File: src/rtl/obi_rr_arbiter_if.sv
// Bus bundle between the requesting masters, the OBI arbiter and the single slave port.
// The slave modport is the arbiter's view; the master modport is the surrounding environment.
interface obi_rr_arbiter_if #(
   parameter int NUM_MASTERS = 3,
   parameter int ADDR_WIDTH  = 32,
   parameter int DATA_WIDTH  = 32
);
   localparam int BW = DATA_WIDTH / 8;

   logic [NUM_MASTERS-1:0]            m_req_i;
   logic [NUM_MASTERS*ADDR_WIDTH-1:0] m_addr_i;
   logic [NUM_MASTERS-1:0]            m_we_i;
   logic [NUM_MASTERS*BW-1:0]         m_be_i;
   logic [NUM_MASTERS*DATA_WIDTH-1:0] m_wdata_i;
   logic [NUM_MASTERS-1:0]            m_gnt_o;
   logic [NUM_MASTERS-1:0]            m_rvalid_o;
   logic [DATA_WIDTH-1:0]             m_rdata_o;

   logic                              s_req_o;
   logic [ADDR_WIDTH-1:0]             s_addr_o;
   logic                              s_we_o;
   logic [BW-1:0]                     s_be_o;
   logic [DATA_WIDTH-1:0]             s_wdata_o;
   logic                              s_gnt_i;
   logic                              s_rvalid_i;
   logic [DATA_WIDTH-1:0]             s_rdata_i;
   logic                              rsp_err_o;

   modport slave (
      input  m_req_i, m_addr_i, m_we_i, m_be_i, m_wdata_i,
      input  s_gnt_i, s_rvalid_i, s_rdata_i,
      output m_gnt_o, m_rvalid_o, m_rdata_o,
      output s_req_o, s_addr_o, s_we_o, s_be_o, s_wdata_o, rsp_err_o
   );

   modport master (
      output m_req_i, m_addr_i, m_we_i, m_be_i, m_wdata_i,
      output s_gnt_i, s_rvalid_i, s_rdata_i,
      input  m_gnt_o, m_rvalid_o, m_rdata_o,
      input  s_req_o, s_addr_o, s_we_o, s_be_o, s_wdata_o, rsp_err_o
   );
endinterface

File: src/rtl/obi_rr_arbiter.sv
// N-to-1 OBI round-robin arbiter with stall lock and an in-order ID FIFO that routes
// responses back to the issuing master.
module obi_rr_arbiter #(
   parameter int NUM_MASTERS     = 3,
   parameter int ADDR_WIDTH      = 32,
   parameter int DATA_WIDTH      = 32,
   parameter int MAX_OUTSTANDING = 2
) (
   input logic              clk_i,
   input logic              rst_ni,
   obi_rr_arbiter_if.slave  bus
);
   localparam int IW = (NUM_MASTERS > 1) ? $clog2(NUM_MASTERS) : 1;
   localparam int BW = DATA_WIDTH / 8;
   localparam int CW = $clog2(MAX_OUTSTANDING + 1);
   localparam int PW = (MAX_OUTSTANDING > 1) ? $clog2(MAX_OUTSTANDING) : 1;

   logic [IW-1:0] rr_ptr_q, lock_idx_q, rr_sel, sel, head;
   logic          lock_q, lock_hit, any_req, fifo_full, fifo_empty;
   logic          push, pop, stall;
   logic [PW-1:0] wr_ptr_q, rd_ptr_q;
   logic [CW-1:0] cnt_q;
   logic [IW-1:0] fifo_q [MAX_OUTSTANDING];

   function automatic logic [IW-1:0] rr_next(input logic [IW-1:0] idx);
      return (int'(idx) >= NUM_MASTERS - 1) ? '0 : idx + IW'(1);
   endfunction

   function automatic logic [PW-1:0] ptr_next(input logic [PW-1:0] p);
      return (int'(p) >= MAX_OUTSTANDING - 1) ? '0 : p + PW'(1);
   endfunction

   // Descending scan so the lowest rotation offset from rr_ptr_q wins.
   always_comb begin
      int idx;
      idx    = 0;
      rr_sel = '0;
      for (int k = NUM_MASTERS - 1; k >= 0; k--) begin
         idx = (int'(rr_ptr_q) + k) % NUM_MASTERS;
         if (bus.m_req_i[idx]) rr_sel = IW'(idx);
      end
   end

   assign any_req    = |bus.m_req_i;
   assign lock_hit   = lock_q && bus.m_req_i[lock_idx_q];
   assign sel        = lock_hit ? lock_idx_q : rr_sel;
   assign fifo_full  = (cnt_q == CW'(MAX_OUTSTANDING));
   assign fifo_empty = (cnt_q == '0);
   assign head       = fifo_q[rd_ptr_q];

   assign push  = bus.s_req_o && bus.s_gnt_i;
   assign stall = bus.s_req_o && !bus.s_gnt_i;
   assign pop   = bus.s_rvalid_i && !fifo_empty;

   assign bus.s_req_o   = any_req && !fifo_full;
   assign bus.s_addr_o  = bus.m_addr_i[int'(sel)*ADDR_WIDTH +: ADDR_WIDTH];
   assign bus.s_we_o    = bus.m_we_i[sel];
   assign bus.s_be_o    = bus.m_be_i[int'(sel)*BW +: BW];
   assign bus.s_wdata_o = bus.m_wdata_i[int'(sel)*DATA_WIDTH +: DATA_WIDTH];
   assign bus.m_rdata_o = bus.s_rdata_i;
   assign bus.rsp_err_o = bus.s_rvalid_i && fifo_empty;

   always_comb begin
      bus.m_gnt_o    = '0;
      bus.m_rvalid_o = '0;
      for (int i = 0; i < NUM_MASTERS; i++) begin
         bus.m_gnt_o[i]    = push && (int'(sel) == i);
         bus.m_rvalid_o[i] = pop && (int'(head) == i);
      end
   end

   // Arbitration and FIFO bookkeeping; a dropped locked request simply releases the lock.
   always_ff @(posedge clk_i or negedge rst_ni) begin
      if (!rst_ni) begin
         rr_ptr_q   <= '0;
         lock_q     <= 1'b0;
         lock_idx_q <= '0;
         wr_ptr_q   <= '0;
         rd_ptr_q   <= '0;
         cnt_q      <= '0;
      end else begin
         if (push) begin
            rr_ptr_q <= rr_next(sel);
            lock_q   <= 1'b0;
            wr_ptr_q <= ptr_next(wr_ptr_q);
         end else if (stall) begin
            lock_q     <= 1'b1;
            lock_idx_q <= sel;
         end else if (!lock_hit) begin
            lock_q <= 1'b0;
         end
         if (pop) rd_ptr_q <= ptr_next(rd_ptr_q);
         if (push && !pop)      cnt_q <= cnt_q + CW'(1);
         else if (pop && !push) cnt_q <= cnt_q - CW'(1);
      end
   end

   // Master-index storage carries no reset; only the pointers and count qualify it.
   always_ff @(posedge clk_i) begin
      if (push) fifo_q[wr_ptr_q] <= sel;
   end
endmodule

File: src/flat_wrapper.sv
// flat-port wrapper written by rule: the top's interface ports become plain ports
module obi_rr_arbiter_flat 
#(
   parameter int NUM_MASTERS     = 3,
   parameter int ADDR_WIDTH      = 32,
   parameter int DATA_WIDTH      = 32,
   parameter int MAX_OUTSTANDING = 2
)
  (clk_i, rst_ni, bus_m_req_i, bus_m_addr_i, bus_m_we_i, bus_m_be_i, bus_m_wdata_i, bus_s_gnt_i, bus_s_rvalid_i, bus_s_rdata_i, bus_m_gnt_o, bus_m_rvalid_o, bus_m_rdata_o, bus_s_req_o, bus_s_addr_o, bus_s_we_o, bus_s_be_o, bus_s_wdata_o, bus_rsp_err_o);
  obi_rr_arbiter_if #(.NUM_MASTERS(NUM_MASTERS), .ADDR_WIDTH(ADDR_WIDTH), .DATA_WIDTH(DATA_WIDTH)) bus_i ();
  input logic clk_i;
  input logic rst_ni;
  input wire logic [$bits(bus_i.m_req_i)-1:0] bus_m_req_i;
  input wire logic [$bits(bus_i.m_addr_i)-1:0] bus_m_addr_i;
  input wire logic [$bits(bus_i.m_we_i)-1:0] bus_m_we_i;
  input wire logic [$bits(bus_i.m_be_i)-1:0] bus_m_be_i;
  input wire logic [$bits(bus_i.m_wdata_i)-1:0] bus_m_wdata_i;
  input wire logic [$bits(bus_i.s_gnt_i)-1:0] bus_s_gnt_i;
  input wire logic [$bits(bus_i.s_rvalid_i)-1:0] bus_s_rvalid_i;
  input wire logic [$bits(bus_i.s_rdata_i)-1:0] bus_s_rdata_i;
  output wire logic [$bits(bus_i.m_gnt_o)-1:0] bus_m_gnt_o;
  output wire logic [$bits(bus_i.m_rvalid_o)-1:0] bus_m_rvalid_o;
  output wire logic [$bits(bus_i.m_rdata_o)-1:0] bus_m_rdata_o;
  output wire logic [$bits(bus_i.s_req_o)-1:0] bus_s_req_o;
  output wire logic [$bits(bus_i.s_addr_o)-1:0] bus_s_addr_o;
  output wire logic [$bits(bus_i.s_we_o)-1:0] bus_s_we_o;
  output wire logic [$bits(bus_i.s_be_o)-1:0] bus_s_be_o;
  output wire logic [$bits(bus_i.s_wdata_o)-1:0] bus_s_wdata_o;
  output wire logic [$bits(bus_i.rsp_err_o)-1:0] bus_rsp_err_o;
  assign bus_i.m_req_i = bus_m_req_i;
  assign bus_i.m_addr_i = bus_m_addr_i;
  assign bus_i.m_we_i = bus_m_we_i;
  assign bus_i.m_be_i = bus_m_be_i;
  assign bus_i.m_wdata_i = bus_m_wdata_i;
  assign bus_i.s_gnt_i = bus_s_gnt_i;
  assign bus_i.s_rvalid_i = bus_s_rvalid_i;
  assign bus_i.s_rdata_i = bus_s_rdata_i;
  assign bus_m_gnt_o = bus_i.m_gnt_o;
  assign bus_m_rvalid_o = bus_i.m_rvalid_o;
  assign bus_m_rdata_o = bus_i.m_rdata_o;
  assign bus_s_req_o = bus_i.s_req_o;
  assign bus_s_addr_o = bus_i.s_addr_o;
  assign bus_s_we_o = bus_i.s_we_o;
  assign bus_s_be_o = bus_i.s_be_o;
  assign bus_s_wdata_o = bus_i.s_wdata_o;
  assign bus_rsp_err_o = bus_i.rsp_err_o;
  obi_rr_arbiter #(.NUM_MASTERS(NUM_MASTERS), .ADDR_WIDTH(ADDR_WIDTH), .DATA_WIDTH(DATA_WIDTH), .MAX_OUTSTANDING(MAX_OUTSTANDING)) u_core (.clk_i(clk_i), .rst_ni(rst_ni), .bus(bus_i));
endmodule
File: config.mk
export PLATFORM = ihp-sg13g2
export DESIGN_NAME = obi_rr_arbiter_flat
export DESIGN_NICKNAME = d
export VERILOG_FILES = /design/src/rtl/obi_rr_arbiter_if.sv /design/src/rtl/obi_rr_arbiter.sv /design/src/flat_wrapper.sv
export SDC_FILE = /design/constraint.sdc
export NUM_CORES = 1
export LEC_CHECK = 0
export ABC_AREA = 1
export BUFFER_PORTS_ARGS = -buffer_cell sg13g2_buf_2
export CAP_MARGIN = 20
export CORE_UTILIZATION = 30
export DETAILED_ROUTE_END_ITERATION = 8
export PLACE_DENSITY_LB_ADDON = 0.3
export SLEW_MARGIN = 10
export SYNTH_ARGS = -nofsm -noshare
export SYNTH_HDL_FRONTEND = slang
export SYNTH_SLANG_ARGS = --single-unit
File: constraint.sdc
create_clock -name clk_i -period 1.4 [get_ports clk_i]
set_clock_uncertainty 0.15 [all_clocks]
set_input_delay 0.14 -clock clk_i [delete_from_list [all_inputs] [get_ports clk_i]]
set_output_delay 0.14 -clock clk_i [all_outputs]
set_load 0.01 [all_outputs]
# Yosys cells after proc, flatten, opt, wreduce, memory -nomap -nowiden

Memories as Yosys holds them, arrays and structs flattened.
Index checks and enable logic that the tools add are counted.

Register bits: 9
Bits in latches: 0
Memory bits (writable): 4
ROM bits: 0
Bits of input ports: 246
Output and inout bits: 109
Memories kept: 1

Add/sub/neg operators: 7
Multiply operators: 0
Divide/modulo/power cells: 3
$lt $le $gt $ge: 8
Equality and inequality tests: 6
Shift-type cells: 3
Mux-type cells: 27
Bitwise operators: 1
Reductions and logical operators: 25

Memory list:

| memory        | depth | bits a word | rd ports | clocked after Yosys merged registers in | write ports | line                 | text |
|---|---|---|---|---|---|---|---|
| u_core.fifo_q | 2     | 2           | 1        | 0                                       | 1           | obi_rr_arbiter.sv:23 | `logic [IW-1:0] fifo_q [MAX_OUTSTANDING];` |

Operators with widths:

| cell                                                                           | number |
|---|---|
| 96-bit by 8-bit indexed part select with 32-bit output                         | 2 |
| 32-bit by 4-bit less-than comparator with 1-bit output (second input constant) | 3 |
| 32-bit by 3-bit remainder unit with 32-bit output (second input constant)      | 2 |
| 3-bit by 3-bit remainder unit with 32-bit output (second input constant)       | 1 |
| 1-bit 2-to-1 mux                                                               | 15 |
| 1-bit logical AND                                                              | 14 |
| 2-bit 2-to-1 mux                                                               | 7 |
| 12-bit by 5-bit indexed part select with 4-bit output                          | 1 |
| 1-bit binary-select mux with 2-bit select                                      | 5 |
| 2-bit equality test (second input constant)                                    | 5 |
| 2-bit zero test                                                                | 3 |
| 2-bit by 3-bit less-than comparator with 1-bit output (second input constant)  | 2 |
| 1-bit zero test                                                                | 5 |
| 2-bit by 1-bit adder with 2-bit output (second input constant)                 | 2 |
| 2-bit by 1-bit adder with 3-bit output (second input constant)                 | 1 |
| 2-bit by 2-bit adder with 3-bit output (second input constant)                 | 1 |
| 3-bit inequality test (second input constant)                                  | 1 |
| 3-bit OR reduction                                                             | 1 |
| 1-bit adder (second input constant)                                            | 2 |
| 1-bit >= comparator (second input constant)                                    | 2 |
| 2-bit >= comparator (second input constant)                                    | 1 |
| 2-bit AND reduction                                                            | 1 |
| 2-bit nonzero test                                                             | 1 |
| 2-bit by 1-bit subtractor with 2-bit output (second input constant)            | 1 |
| 1-bit inverter                                                                 | 1 |

# Longest topological paths before layout

Gate-level depths: netlist (run 1).

Depth in word-level cells: 11
Mapped depth: 13

# Worst setup path after synthesis (run 1)

No wires, ideal clock.

Path kind: register to output
From: register u_core.lock_idx_q[0]
To: output bus_s_addr_o[10]
Arrival time: 939 ps
Required time: 1110 ps
Setup slack: 171 ps
Cell stages (with the launch flop): 13
Path buffers: 3
Cells stage by stage: dfrbpq_1 -> inv_2 -> o21ai_1 -> nor2_2 -> nand2_2 -> nand2_2 -> buf_8 -> nand2_2 -> buf_8 -> buf_4 -> nand2_1 -> nand3_1 -> nand2_1

Longest elaborated chain between the ends: 5

Ends and longest elaborated chain:

| what                                                       | line                 | text |
|---|---|---|
| start: declaration                                         | obi_rr_arbiter.sv:18 | `logic [IW-1:0] rr_ptr_q, lock_idx_q, rr_sel, sel, head;` |
| start signal: assignment                                   | obi_rr_arbiter.sv:88 | `lock_idx_q <= sel;` |
| 1-bit binary-select mux with 2-bit select                  | obi_rr_arbiter.sv:45 | `assign lock_hit = lock_q && bus.m_req_i[lock_idx_q];` |
| 1-bit 2-to-1 mux (implied by the code)                     | obi_rr_arbiter.sv:45 |  |
| 1-bit logical AND                                          | obi_rr_arbiter.sv:45 |  |
| 2-bit 2-to-1 mux (*)                                       | obi_rr_arbiter.sv:46 | `assign sel = lock_hit ? lock_idx_q : rr_sel;` |
| 96-bit by 8-bit indexed part select with 32-bit output (*) | obi_rr_arbiter.sv:56 | `assign bus.s_addr_o = bus.m_addr_i[int'(sel)*ADDR_WIDTH +: ADDR_WIDTH];` |
| end: declaration                                           | flat_wrapper.sv:25   | `output wire logic [$bits(bus_i.s_addr_o)-1:0] bus_s_addr_o;` |

Every way passes the cells marked *; elsewhere a longest branch is shown, timed or not. The select of a mux whose other input is x is not followed.

# Worst setup path after layout (run 1)

From: register u_core.lock_idx_q[0]
To: output bus_s_addr_o[22]

The elaborated chain is that of the path after synthesis.

==> results of run 1 <==
[power breakdown]
group,switching (mW),internal [mW]
registers,0.0803,0.748
clock network,0.0766,0.0812
logic,3.36,3.90
total,3.52,4.73
[cell usage after synthesis]
| master | n |
|---|---|
| buf_8 | 6 |
| buf_2 | 15 |
| or2_1 | 1 |
| nor2_2 | 1 |
| a22oi_1 | 1 |
| nor2_1 | 11 |
| mux2_1 | 1 |
| o21ai_1 | 9 |
| nor3_1 | 3 |
| inv_1 | 150 |
| buf_1 | 38 |
| a21o_1 | 1 |
| buf_4 | 12 |
| nand2b_1 | 3 |
| nand2_1 | 225 |
| a21oi_1 | 5 |
| tiehi | 1 |
| xnor2_1 | 1 |
| inv_2 | 4 |
| nand2_2 | 5 |
| dfrbpq_1 | 13 |
| nand3_1 | 141 |
| xor2_1 | 2 |
[flip-flops by register name, indices dropped and copies added, names as in the netlist]
register / flops
u_core.lock_q: 1
u_core.lock_idx_q: 2
u_core.fifo_q: 4
u_core.rd_ptr_q: 1
u_core.wr_ptr_q: 1
u_core.cnt_q: 2
u_core.rr_ptr_q: 2
[worst max path at each step]
stage / from / to / slack (ns) / cells past startpoint
2_1_floorplan: u_core.lock_idx_q[0]$_DFFE_PN0P_ / bus_s_addr_o[10] / 0.17 / 12
3_3_place_gp: bus_m_req_i[0] / bus_s_addr_o[21] / -0.07 / 12
3_5_place_dp: u_core.lock_idx_q[0]$_DFFE_PN0P_ / bus_s_addr_o[21] / -0.09 / 12
4_1_cts: u_core.lock_idx_q[0]$_DFFE_PN0P_ / bus_s_addr_o[22] / -0.24 / 11
5_1_grt: u_core.lock_idx_q[0]$_DFFE_PN0P_ / bus_s_addr_o[20] / -0.35 / 11
6_report: u_core.lock_idx_q[0]$_DFFE_PN0P_ / bus_s_addr_o[22] / -0.23 / 11
[logic make-up (layout without fill, tap and decap cells)]
logic type / count (synthesis) / count (layout) / synth area share (%)
other: 1 / 4 / 0.131
buffers and inverters: 225 / 548 / 28.3
AOI/OAI and AO/OA: 16 / 16 / 2.71
muxes: 1 / 1 / 0.327
DFF: 13 / 13 / 11.5
and+or+nand+nor: 390 / 390 / 56.2
xor gates and xnor gates: 3 / 3 / 0.785
[cell type report]
cell class / count / area share [%]
Clock buffer: 3 / 0.459
Timing Repair Buffer: 390 / 47.1
Clock inverter: 1 / 0.0574
Inverter: 154 / 8.95
Tie cell: 4 / 0.306
Sequential cell: 13 / 6.73
Multi-Input combinational cell: 410 / 36.4
[placed cells by master (no fill, tap or decap), types with 12 or more instances in the layout]
cell,n
nand3_1,141
nand2_2,37
inv_1,151
buf_4,14
buf_16,13
nand2_1,193
buf_1,31
dfrbpq_1,12
buf_2,303
buf_8,31
[worst min-delay path, stage by stage]
cell     delay, ns
buf_2         0.07
nor2_1        0.07
nor2_1        0.06
a21oi_1       0.03
[through the flow]
step,instances,util (%)
5_1_grt,975,53.0
6_report,975,53.0
4_1_cts,972,51.5
3_5_place_dp,960,48.2
3_3_place_gp,960,48.2
2_1_floorplan,652,-
[per-layer routing]
layer,vias to the layer above,track usage (%)
Metal3,44,15.2
Metal5,-,0
Metal1,2557,-
Metal2,1874,21.5
Metal4,0,0.0779
[timing repair]
item	4_1_cts	5_1_grt
pin swaps	3	6
setup buffers	7	5
gates resized for setup	55	41
hold buffers	1	0
cloned	0	0
hold endpoints to repair	1	0
setup endpoints to repair	72	73
==> impl_metrics.csv, run 1 <==
group,metric,value,unit
run_status,status,"complete, but fails checks",
run_status,violations,"negative setup slack",
clock_tree,clk_pin_slew,0.05,ns
critical_path,max_stage_delay,0.21,ns
detailed_routing,wl_metal4,290,um
clock_tree,root_buffer,"buf_4",
clock_tree,cts_buffer_depth,2,
cells_and_area,drive_above_1_share,41.5,%
global_routing,grt_pass1_wl,30400,um
placed_design,numPortBuffers,290,
pwr,finalPower,8.25,mW
cells_and_area,ff_latch_area,639,um2
detailed_routing,highest_layer,"Metal4",
synth,synth_top_area_share,29.4,%
placed_design,dpl_cell_area,0.00863,mm2
detailed_routing,metal2_length,11000,um
critical_path,path_class,"reg -> out",
critical_path,crit_arrival,1.34,ns
timing,setup_slack,-0.232,ns
critical_path,r2r-start,"u_core.lock_idx_q[0]$_DFFE_PN0P_",
worst_hold_path,hold_depth,4,
critical_path,crit_chain,"inv_2, o21ai_1, nor2_2, nand2_2, or2_1, nand2_2, buf_4, buf_4, nand3_1, nand2_1, buf_2",
synth,yosys-top-cells-area,"nand2_1 (29%), nand3_1 (23%), inv_1 (15%)",
timing,worstMarginPinSlew,0.243,ns
clock_tree,clk_latency,0.17,ns
detailed_routing,avgViaCountPerCell,4.59,
floorplanning,fp.dieH,171,um
placed_design,place.gp.congestion,0.614,
global_routing,grt_pass1_vias,4695,
worst_hold_path,hold_path_class,"in -> reg",
timing,min_period,1.63,ns
run,maxCapViolations,0,
synth,yosysSeqAreaShare,11.5,%
pwr,max-vdd-ir-drop,0.0243,V
timing,fmax,613,MHz
critical_path,critical-path-slowest-cell,"dfrbpq_2",
synth,yosysTopAreaCell,"nand2_1",
worst_hold_path,min-delay-start,"bus_s_gnt_i",
detailed_routing,vias,4475,
clock_tree,cts_tree,"done",
timing,slew_headroom,90.3,%
critical_path,critPathTopFamily,"simple AND/OR/NAND/NOR gates",
clock_tree,cts_max_level,1,
critical_path,startpoint_type,"flop",
placed_design,hpwl,18000,um
pwr,p_per_area,869,mW/mm2
timing,setup_viol,72,
placed_design,dp_slack,-0.0934,ns
timing,min_period_over_period,117,%
detailed_routing,routed_wl,20700,um
cells_and_area,multi_input_area,0.00345,mm2
synth,synth_area,0.00555,mm2
floorplanning,start_util,31.0,%
detailed_routing,dr.pass1.iters,4,
timing,drv_slew,0,
critical_path,critPathRequiredTime,1.11,ns
timing,hold_ws,0.0725,ns
detailed_routing,drc,0,
floorplanning,fp.coreArea,0.0179,mm2
cells_and_area,fin_area,0.00949,mm2
synth,synth_cell_type_count,23,
pwr,leakage,583,nW
timing,drv_fanout,0,
cells_and_area,num-fill-cells,1206,
critical_path,cp-end-kind,"output port",
critical_path,reg2reg_to,"u_core.rr_ptr_q[0]$_DFFE_PN0P_",
detailed_routing,dr_wl_metal3,9450,um
global_routing,antenna_found_initial,0,
critical_path,reg2reg_depth,11,
floorplanning,ios,355,
floorplanning,fp.dieW,171,um
floorplanning,die_area,0.0292,mm2
floorplanning,tap_cells,0,
timing,hold_viol,0,
synth,ys_seq_elements,13,
global_routing,track_usage,9.05,%
detailed_routing,ant_nets,0,
synth,synthCells,649,
global_routing,grt_max_degree,9,
detailed_routing,drtIter0Drc,230,
critical_path,cp.buffers_inverters,4,
critical_path,path_max_fanout,8,
global_routing,overflow,0,
timing,final.setup.tns,-14.18,ns
synth,avgSynthCellArea,8.55,um2
timing,rsz0062_at_grt,"yes",
floorplanning,core.rowCount,35,
synth,synth_warnings,1,
critical_path,ff2ff_setup_slack,0,ns
clock_tree,cts.sinks,13,
cells_and_area,fin_nets,1222,
cells_and_area,diodes,0,
detailed_routing,routedWlPerCell,21.2,um
clock_tree,numCtsBuffers,3,
cells_and_area,areaGrowthSynthToFinish,71.0,%
worst_hold_path,min_to,"u_core.lock_idx_q[1]$_DFFE_PN0P_",
Note: power is estimated with default switching activity, not from simulation.
==> inputs of run 2 (changes only) <==
--- a/config.mk
+++ b/config.mk
@@ -10,7 +10,8 @@
 export CAP_MARGIN = 20
 export CORE_UTILIZATION = 30
 export DETAILED_ROUTE_END_ITERATION = 8
-export PLACE_DENSITY_LB_ADDON = 0.3
+export MAX_ROUTING_LAYER = Metal4
+export PLACE_DENSITY = 0.7
 export SLEW_MARGIN = 10
 export SYNTH_ARGS = -nofsm -noshare
 export SYNTH_HDL_FRONTEND = slang
==> impl_metrics.csv, run 2 (synthesis gave the netlist of run 1 again) <==
group,metric,value,unit
timing,drv_slew,0,
pwr,leakage,565,nW
cells_and_area,final_common_cell,"buf_2",
clock_tree,cts_buffer_depth,2,
detailed_routing,avgViaCountPerCell,4.70,
global_routing,grt_max_degree,9,
run_status,status,"complete, but fails checks",
critical_path,cp-end-kind,"output port",
placed_design,hpwl,18400,um
critical_path,critical-path-slowest-cell,"dfrbpq_2",
clock_tree,cts_tree,"done",
cells_and_area,fin_nets,1230,
cells_and_area,largest_reg_flops,4,
critical_path,r2r-start,"u_core.lock_idx_q[0]$_DFFE_PN0P_",
cells_and_area,finish.utilization,57.8,%
worst_hold_path,hold_path_class,"in -> async",
floorplanning,core.rowCount,35,
clock_tree,numCtsBuffers,3,
clock_tree,cts_hold_buf,0,
floorplanning,fp.dieW,171,um
critical_path,reg2reg_depth,11,
timing,hold_viol,0,
detailed_routing,routed_wl,21700,um
cells_and_area,drive_above_1_share,45.4,%
clock_tree,clk_pin_slew,0.05,ns
detailed_routing,vias,4623,
cells_and_area,areaGrowthSynthToFinish,86.6,%
global_routing,antenna_found_initial,0,
placed_design,dpl_cell_area,0.00872,mm2
clock_tree,cts.sinks,13,
timing,hold_ws,0.0290,ns
global_routing,overflow,0,
critical_path,startpoint_type,"flop",
global_routing,grt_pass1_wl,31400,um
critical_path,ff2ff_setup_slack,-0.01,ns
critical_path,reg2reg_to,"u_core.rr_ptr_q[0]$_DFFE_PN0P_",
pwr,max-vdd-ir-drop,0.0166,V
timing,setup_slack,-0.269,ns
global_routing,grt_pass1_vias,4797,
pwr,p_per_area,936,mW/mm2
detailed_routing,wl_metal4,374,um
run_status,violations,"negative setup slack",
floorplanning,start_util,31.0,%
cells_and_area,final_cell_mix,"buf_2 (299), nand2_1 (169), inv_1 (151)",
timing,min_period_over_period,119,%
critical_path,cpMostUsedCell,"nand2_2",
cells_and_area,diodes,0,
global_routing,track_usage,12.9,%
critical_path,crit_chain,"inv_2, o21ai_1, nor2_2, nand2_2, nand2_2, nand2_2, buf_8, buf_16, buf_1, nand2_1, nand3_1, nand2_1, buf_2",
critical_path,critPathRequiredTime,1.11,ns
detailed_routing,drtIter0Drc,182,
floorplanning,tap_cells,0,
run,maxCapViolations,0,
floorplanning,die_area,0.0292,mm2
critical_path,max_stage_delay,0.20,ns
detailed_routing,dr.pass1.iters,4,
placed_design,numPortBuffers,290,
detailed_routing,ant_nets,0,
floorplanning,fp.dieH,171,um
floorplanning,fp.coreArea,0.0179,mm2
timing,setup_viol,74,
critical_path,crit_arrival,1.38,ns
detailed_routing,dr_wl_metal3,9590,um
placed_design,dp_cells,965,
timing,rsz0062_at_grt,"yes",
critical_path,path_max_fanout,6,
critical_path,startpoint,"u_core.lock_idx_q[0]$_DFFE_PN0P_",
critical_path,path_class,"reg -> out",
detailed_routing,drc,0,
timing,min_period,1.67,ns
cells_and_area,top_register,"u_core.fifo_q",
cells_and_area,fin_area,0.0104,mm2
clock_tree,cts_max_level,1,
clock_tree,root_buffer,"buf_4",
cells_and_area,fin_cells,983,
detailed_routing,highest_layer,"Metal4",
timing,worstMarginPinSlew,0.189,ns
detailed_routing,routedWlPerCell,22.1,um
timing,fmax,599,MHz
detailed_routing,metal2_length,11700,um
timing,drv_fanout,0,
cells_and_area,ff_latch_area,640,um2
placed_design,place.gp.congestion,0.762,
cells_and_area,multi_input_area,0.00356,mm2
timing,slew_headroom,92.5,%
timing,final.setup.tns,-16.55,ns
floorplanning,ios,355,
cells_and_area,num-fill-cells,1089,
clock_tree,clk_latency,0.17,ns
run 2: cell types whose count changed in the layout (fill, tap and decap cells not counted), sizes merged:
| cell | delta |
|---|---|
| buf | +9 |
| dlygate4sd3 | -1 |
run 2: timing repair:
item,CTS,global route
hold endpoints to repair,0,0
gates resized for setup,88,79
pin swaps,14,24
setup buffers,13,3
cloned,0,0
setup endpoints to repair,72,75
run 2: worst max-delay path, delay by kind of cell, from the launching register on:
family / cells / cell delay [ns]
flops: 1 / 0.20
buf+inv: 5 / 0.39
simple gates: 7 / 0.54
compound gates: 1 / 0.08
run 2: power by group:
| part | switching, mW | internal [mW] |
|---|---|---|
| Sequential | 0.0854 | 0.751 |
| Combinational | 3.64 | 5.06 |
| Clock | 0.0754 | 0.0811 |
run 2: routing by layer:
layer | up-vias | GRT usage (%)
Metal1 | 2572 | -
Metal2 | 1987 | 22.2
Metal3 | 64 | 15.5
Metal4 | 0 | 0.125
Metal5 | - | -
run 2: worst max-delay path by stage:
stage          cells past startpoint                end  slack, ns
2_1_floorplan                     12   bus_s_addr_o[10]       0.17
3_3_place_gp                      11    bus_s_addr_o[7]      -0.08
3_5_place_dp                      12  bus_s_wdata_o[30]      -0.27
4_1_cts                           13    bus_s_addr_o[0]      -0.23
5_1_grt                           13  bus_s_wdata_o[29]      -0.37
6_report                          13  bus_s_wdata_o[10]      -0.27
run 2: final cells by class:
type                            instances  area share (%)
Multi-Input combinational cell        410            34.3
Inverter                              154            8.20
Clock buffer                            3           0.420
Clock inverter                          1          0.0526
Tie cell                                4           0.280
Sequential cell                        13            6.18
Timing Repair Buffer                  398            50.5
run 2: stage by stage:
stage               power [mW]  setup slack, ns
floorplan                 4.02            0.171
CTS                       8.42           -0.225
detailed placement        7.03           -0.268
finish                    9.70           -0.269
global route              10.4           -0.373
global placement          6.99          -0.0776
==> inputs of run 3 (changes only) <==
--- a/config.mk
+++ b/config.mk
@@ -8,10 +8,13 @@
 export ABC_AREA = 1
 export BUFFER_PORTS_ARGS = -buffer_cell sg13g2_buf_2
 export CAP_MARGIN = 20
-export CORE_UTILIZATION = 30
+export CELL_PAD_IN_SITES_DETAIL_PLACEMENT = 1
+export CELL_PAD_IN_SITES_GLOBAL_PLACEMENT = 1
+export CORE_ASPECT_RATIO = 1.75
+export CORE_UTILIZATION = 24
 export DETAILED_ROUTE_END_ITERATION = 8
 export MAX_ROUTING_LAYER = Metal4
-export PLACE_DENSITY = 0.7
+export PLACE_DENSITY = 0.88
 export SLEW_MARGIN = 10
 export SYNTH_ARGS = -nofsm -noshare
 export SYNTH_HDL_FRONTEND = slang
==> impl_metrics.csv, run 3 (synthesis gave the netlist of run 1 again) <==
group,metric,value,unit
run_status,status,"complete, but fails checks",
run_status,violations,"negative setup slack",
global_routing,grt_pass1_vias,5037,
timing,hold_viol,0,
global_routing,grt_pass1_wl,35700,um
global_routing,antenna_found_initial,0,
floorplanning,core.rowCount,52,
clock_tree,clk_pin_slew,0.03,ns
timing,worstMarginPinSlew,0.208,ns
critical_path,reg2reg_depth,10,
pwr,p_per_area,942,mW/mm2
floorplanning,tap_cells,0,
detailed_routing,ant_nets,0,
floorplanning,fp.coreArea,0.0225,mm2
placed_design,numPortBuffers,290,
detailed_routing,dr_wl_metal3,10300,um
detailed_routing,vias,4933,
critical_path,reg2reg_to,"u_core.fifo_q[1][0]$_DFFE_PP_",
clock_tree,cts_hold_buf,0,
placed_design,dp_slack,-0.149,ns
floorplanning,ios,355,
cells_and_area,drive_above_1_share,46.6,%
timing,min_period,1.65,ns
cells_and_area,final_common_cell,"buf_2",
detailed_routing,avgViaCountPerCell,5.02,
detailed_routing,wl_metal4,842,um
pwr,max-vdd-ir-drop,0.0244,V
timing,fmax,605,MHz
critical_path,path_max_fanout,8,
run,maxCapViolations,0,
detailed_routing,metal2_length,15400,um
cells_and_area,largest_reg_flops,4,
pwr,leakage,744,nW
timing,setup_slack,-0.252,ns
clock_tree,cts_max_level,1,
detailed_routing,routed_wl,26500,um
critical_path,cp-end-kind,"output port",
placed_design,place.gp.congestion,0.794,
clock_tree,cts.sinks,13,
clock_tree,root_buffer,"buf_8",
critical_path,startpoint_type,"flop",
placed_design,hpwl,21900,um
cells_and_area,finish.utilization,44.3,%
timing,drv_slew,0,
critical_path,ff2ff_setup_slack,0.01,ns
detailed_routing,drc,0,
critical_path,critPathRequiredTime,1.11,ns
cells_and_area,diodes,0,
timing,drv_fanout,0,
detailed_routing,dr.pass1.iters,4,
timing,rsz0062_at_grt,"yes",
timing,min_period_over_period,118,%
cells_and_area,fin_nets,1230,
cells_and_area,top_register,"u_core.fifo_q",
pwr,finalPower,9.36,mW
global_routing,track_usage,12.3,%
cells_and_area,areaGrowthSynthToFinish,79.1,%
critical_path,path_class,"reg -> out",
worst_hold_path,hold_path_class,"in -> async",
cells_and_area,final_cell_mix,"buf_2 (287), inv_1 (151), nand3_1 (141)",
floorplanning,fp.dieH,236,um
clock_tree,numCtsBuffers,3,
detailed_routing,drtIter0Drc,287,
clock_tree,cts_tree,"done",
timing,setup_viol,72,
clock_tree,cts_buffer_depth,2,
global_routing,grt_max_degree,9,
floorplanning,die_area,0.0354,mm2
detailed_routing,routedWlPerCell,26.9,um
critical_path,r2r-start,"u_core.lock_idx_q[0]$_DFFE_PN0P_",
floorplanning,start_util,24.7,%
timing,slew_headroom,91.7,%
clock_tree,clk_latency,0.13,ns
floorplanning,fp.dieW,150,um
critical_path,crit_arrival,1.36,ns
global_routing,overflow,0,
==> run 3: report_power, final <==
part,switching (mW),internal [mW]
clock network,0.0930,0.160
registers,0.0889,0.755
logic,3.82,4.44
==> run 3: critical path: stages (launching register included) <==
cell      delay (ns)
dfrbpq_2        0.19
inv_1           0.05
nand2_1         0.09
a21oi_2         0.08
o21ai_1         0.09
nand2_1         0.07
nand2_2         0.15
inv_4           0.11
buf_16          0.11
buf_16          0.08
nand2_1         0.07
nand2_1         0.05
buf_2           0.08
==> run 3: worst max-delay path by stage <==
stage / start / to / slack [ns]
floorplan: u_core.lock_idx_q[0]$_DFFE_PN0P_ / bus_s_addr_o[10] / 0.17
global placement: bus_m_req_i[2] / bus_s_be_o[2] / -0.12
detailed placement: bus_m_req_i[2] / bus_s_be_o[2] / -0.15
CTS: u_core.lock_idx_q[0]$_DFFE_PN0P_ / bus_s_wdata_o[31] / -0.21
global route: u_core.lock_idx_q[0]$_DFFE_PN0P_ / bus_s_addr_o[12] / -0.37
finish: u_core.rr_ptr_q[1]$_DFFE_PN0P_ / bus_s_addr_o[12] / -0.25
==> run 3: area by class of cell <==
| type | count | area (um2) |
|---|---|---|
| Tie cell | 4 | 29.0 |
| Sequential cell | 13 | 642 |
| Fill cell | 1894 | 12500 |
| Clock inverter | 1 | 5.44 |
| Clock buffer | 3 | 70.8 |
| Timing Repair Buffer | 398 | 4680 |
| Inverter | 154 | 849 |
| Multi-Input combinational cell | 410 | 3660 |
==> run 3: metal layers <==
metal	share of wire, %	up-vias	GRT usage [%]
Metal1	-	2572	-
Metal2	58	2211	23.8
Metal3	39	150	12.6
Metal4	3.2	0	0.317
Metal5	0	-	-
==> run 3: timing repair <==
item	4_1_cts	5_1_grt
setup buffers	9	6
resized for setup	38	128
endpoints found under the setup margin	72	76
pin swaps	18	15
==> run 3: through the flow <==
stage	hold WS [ns]	area [um2]	TNS [ns]	std cells
2_1_floorplan	0.0870	5570	0	652
3_3_place_gp	0.130	8610	-4.27	967
3_5_place_dp	0.130	8610	-5.63	967
4_1_cts	0.0361	9020	-12.69	980
5_1_grt	0.0383	9940	-22.98	983
6_report	0.0405	9940	-13.97	983
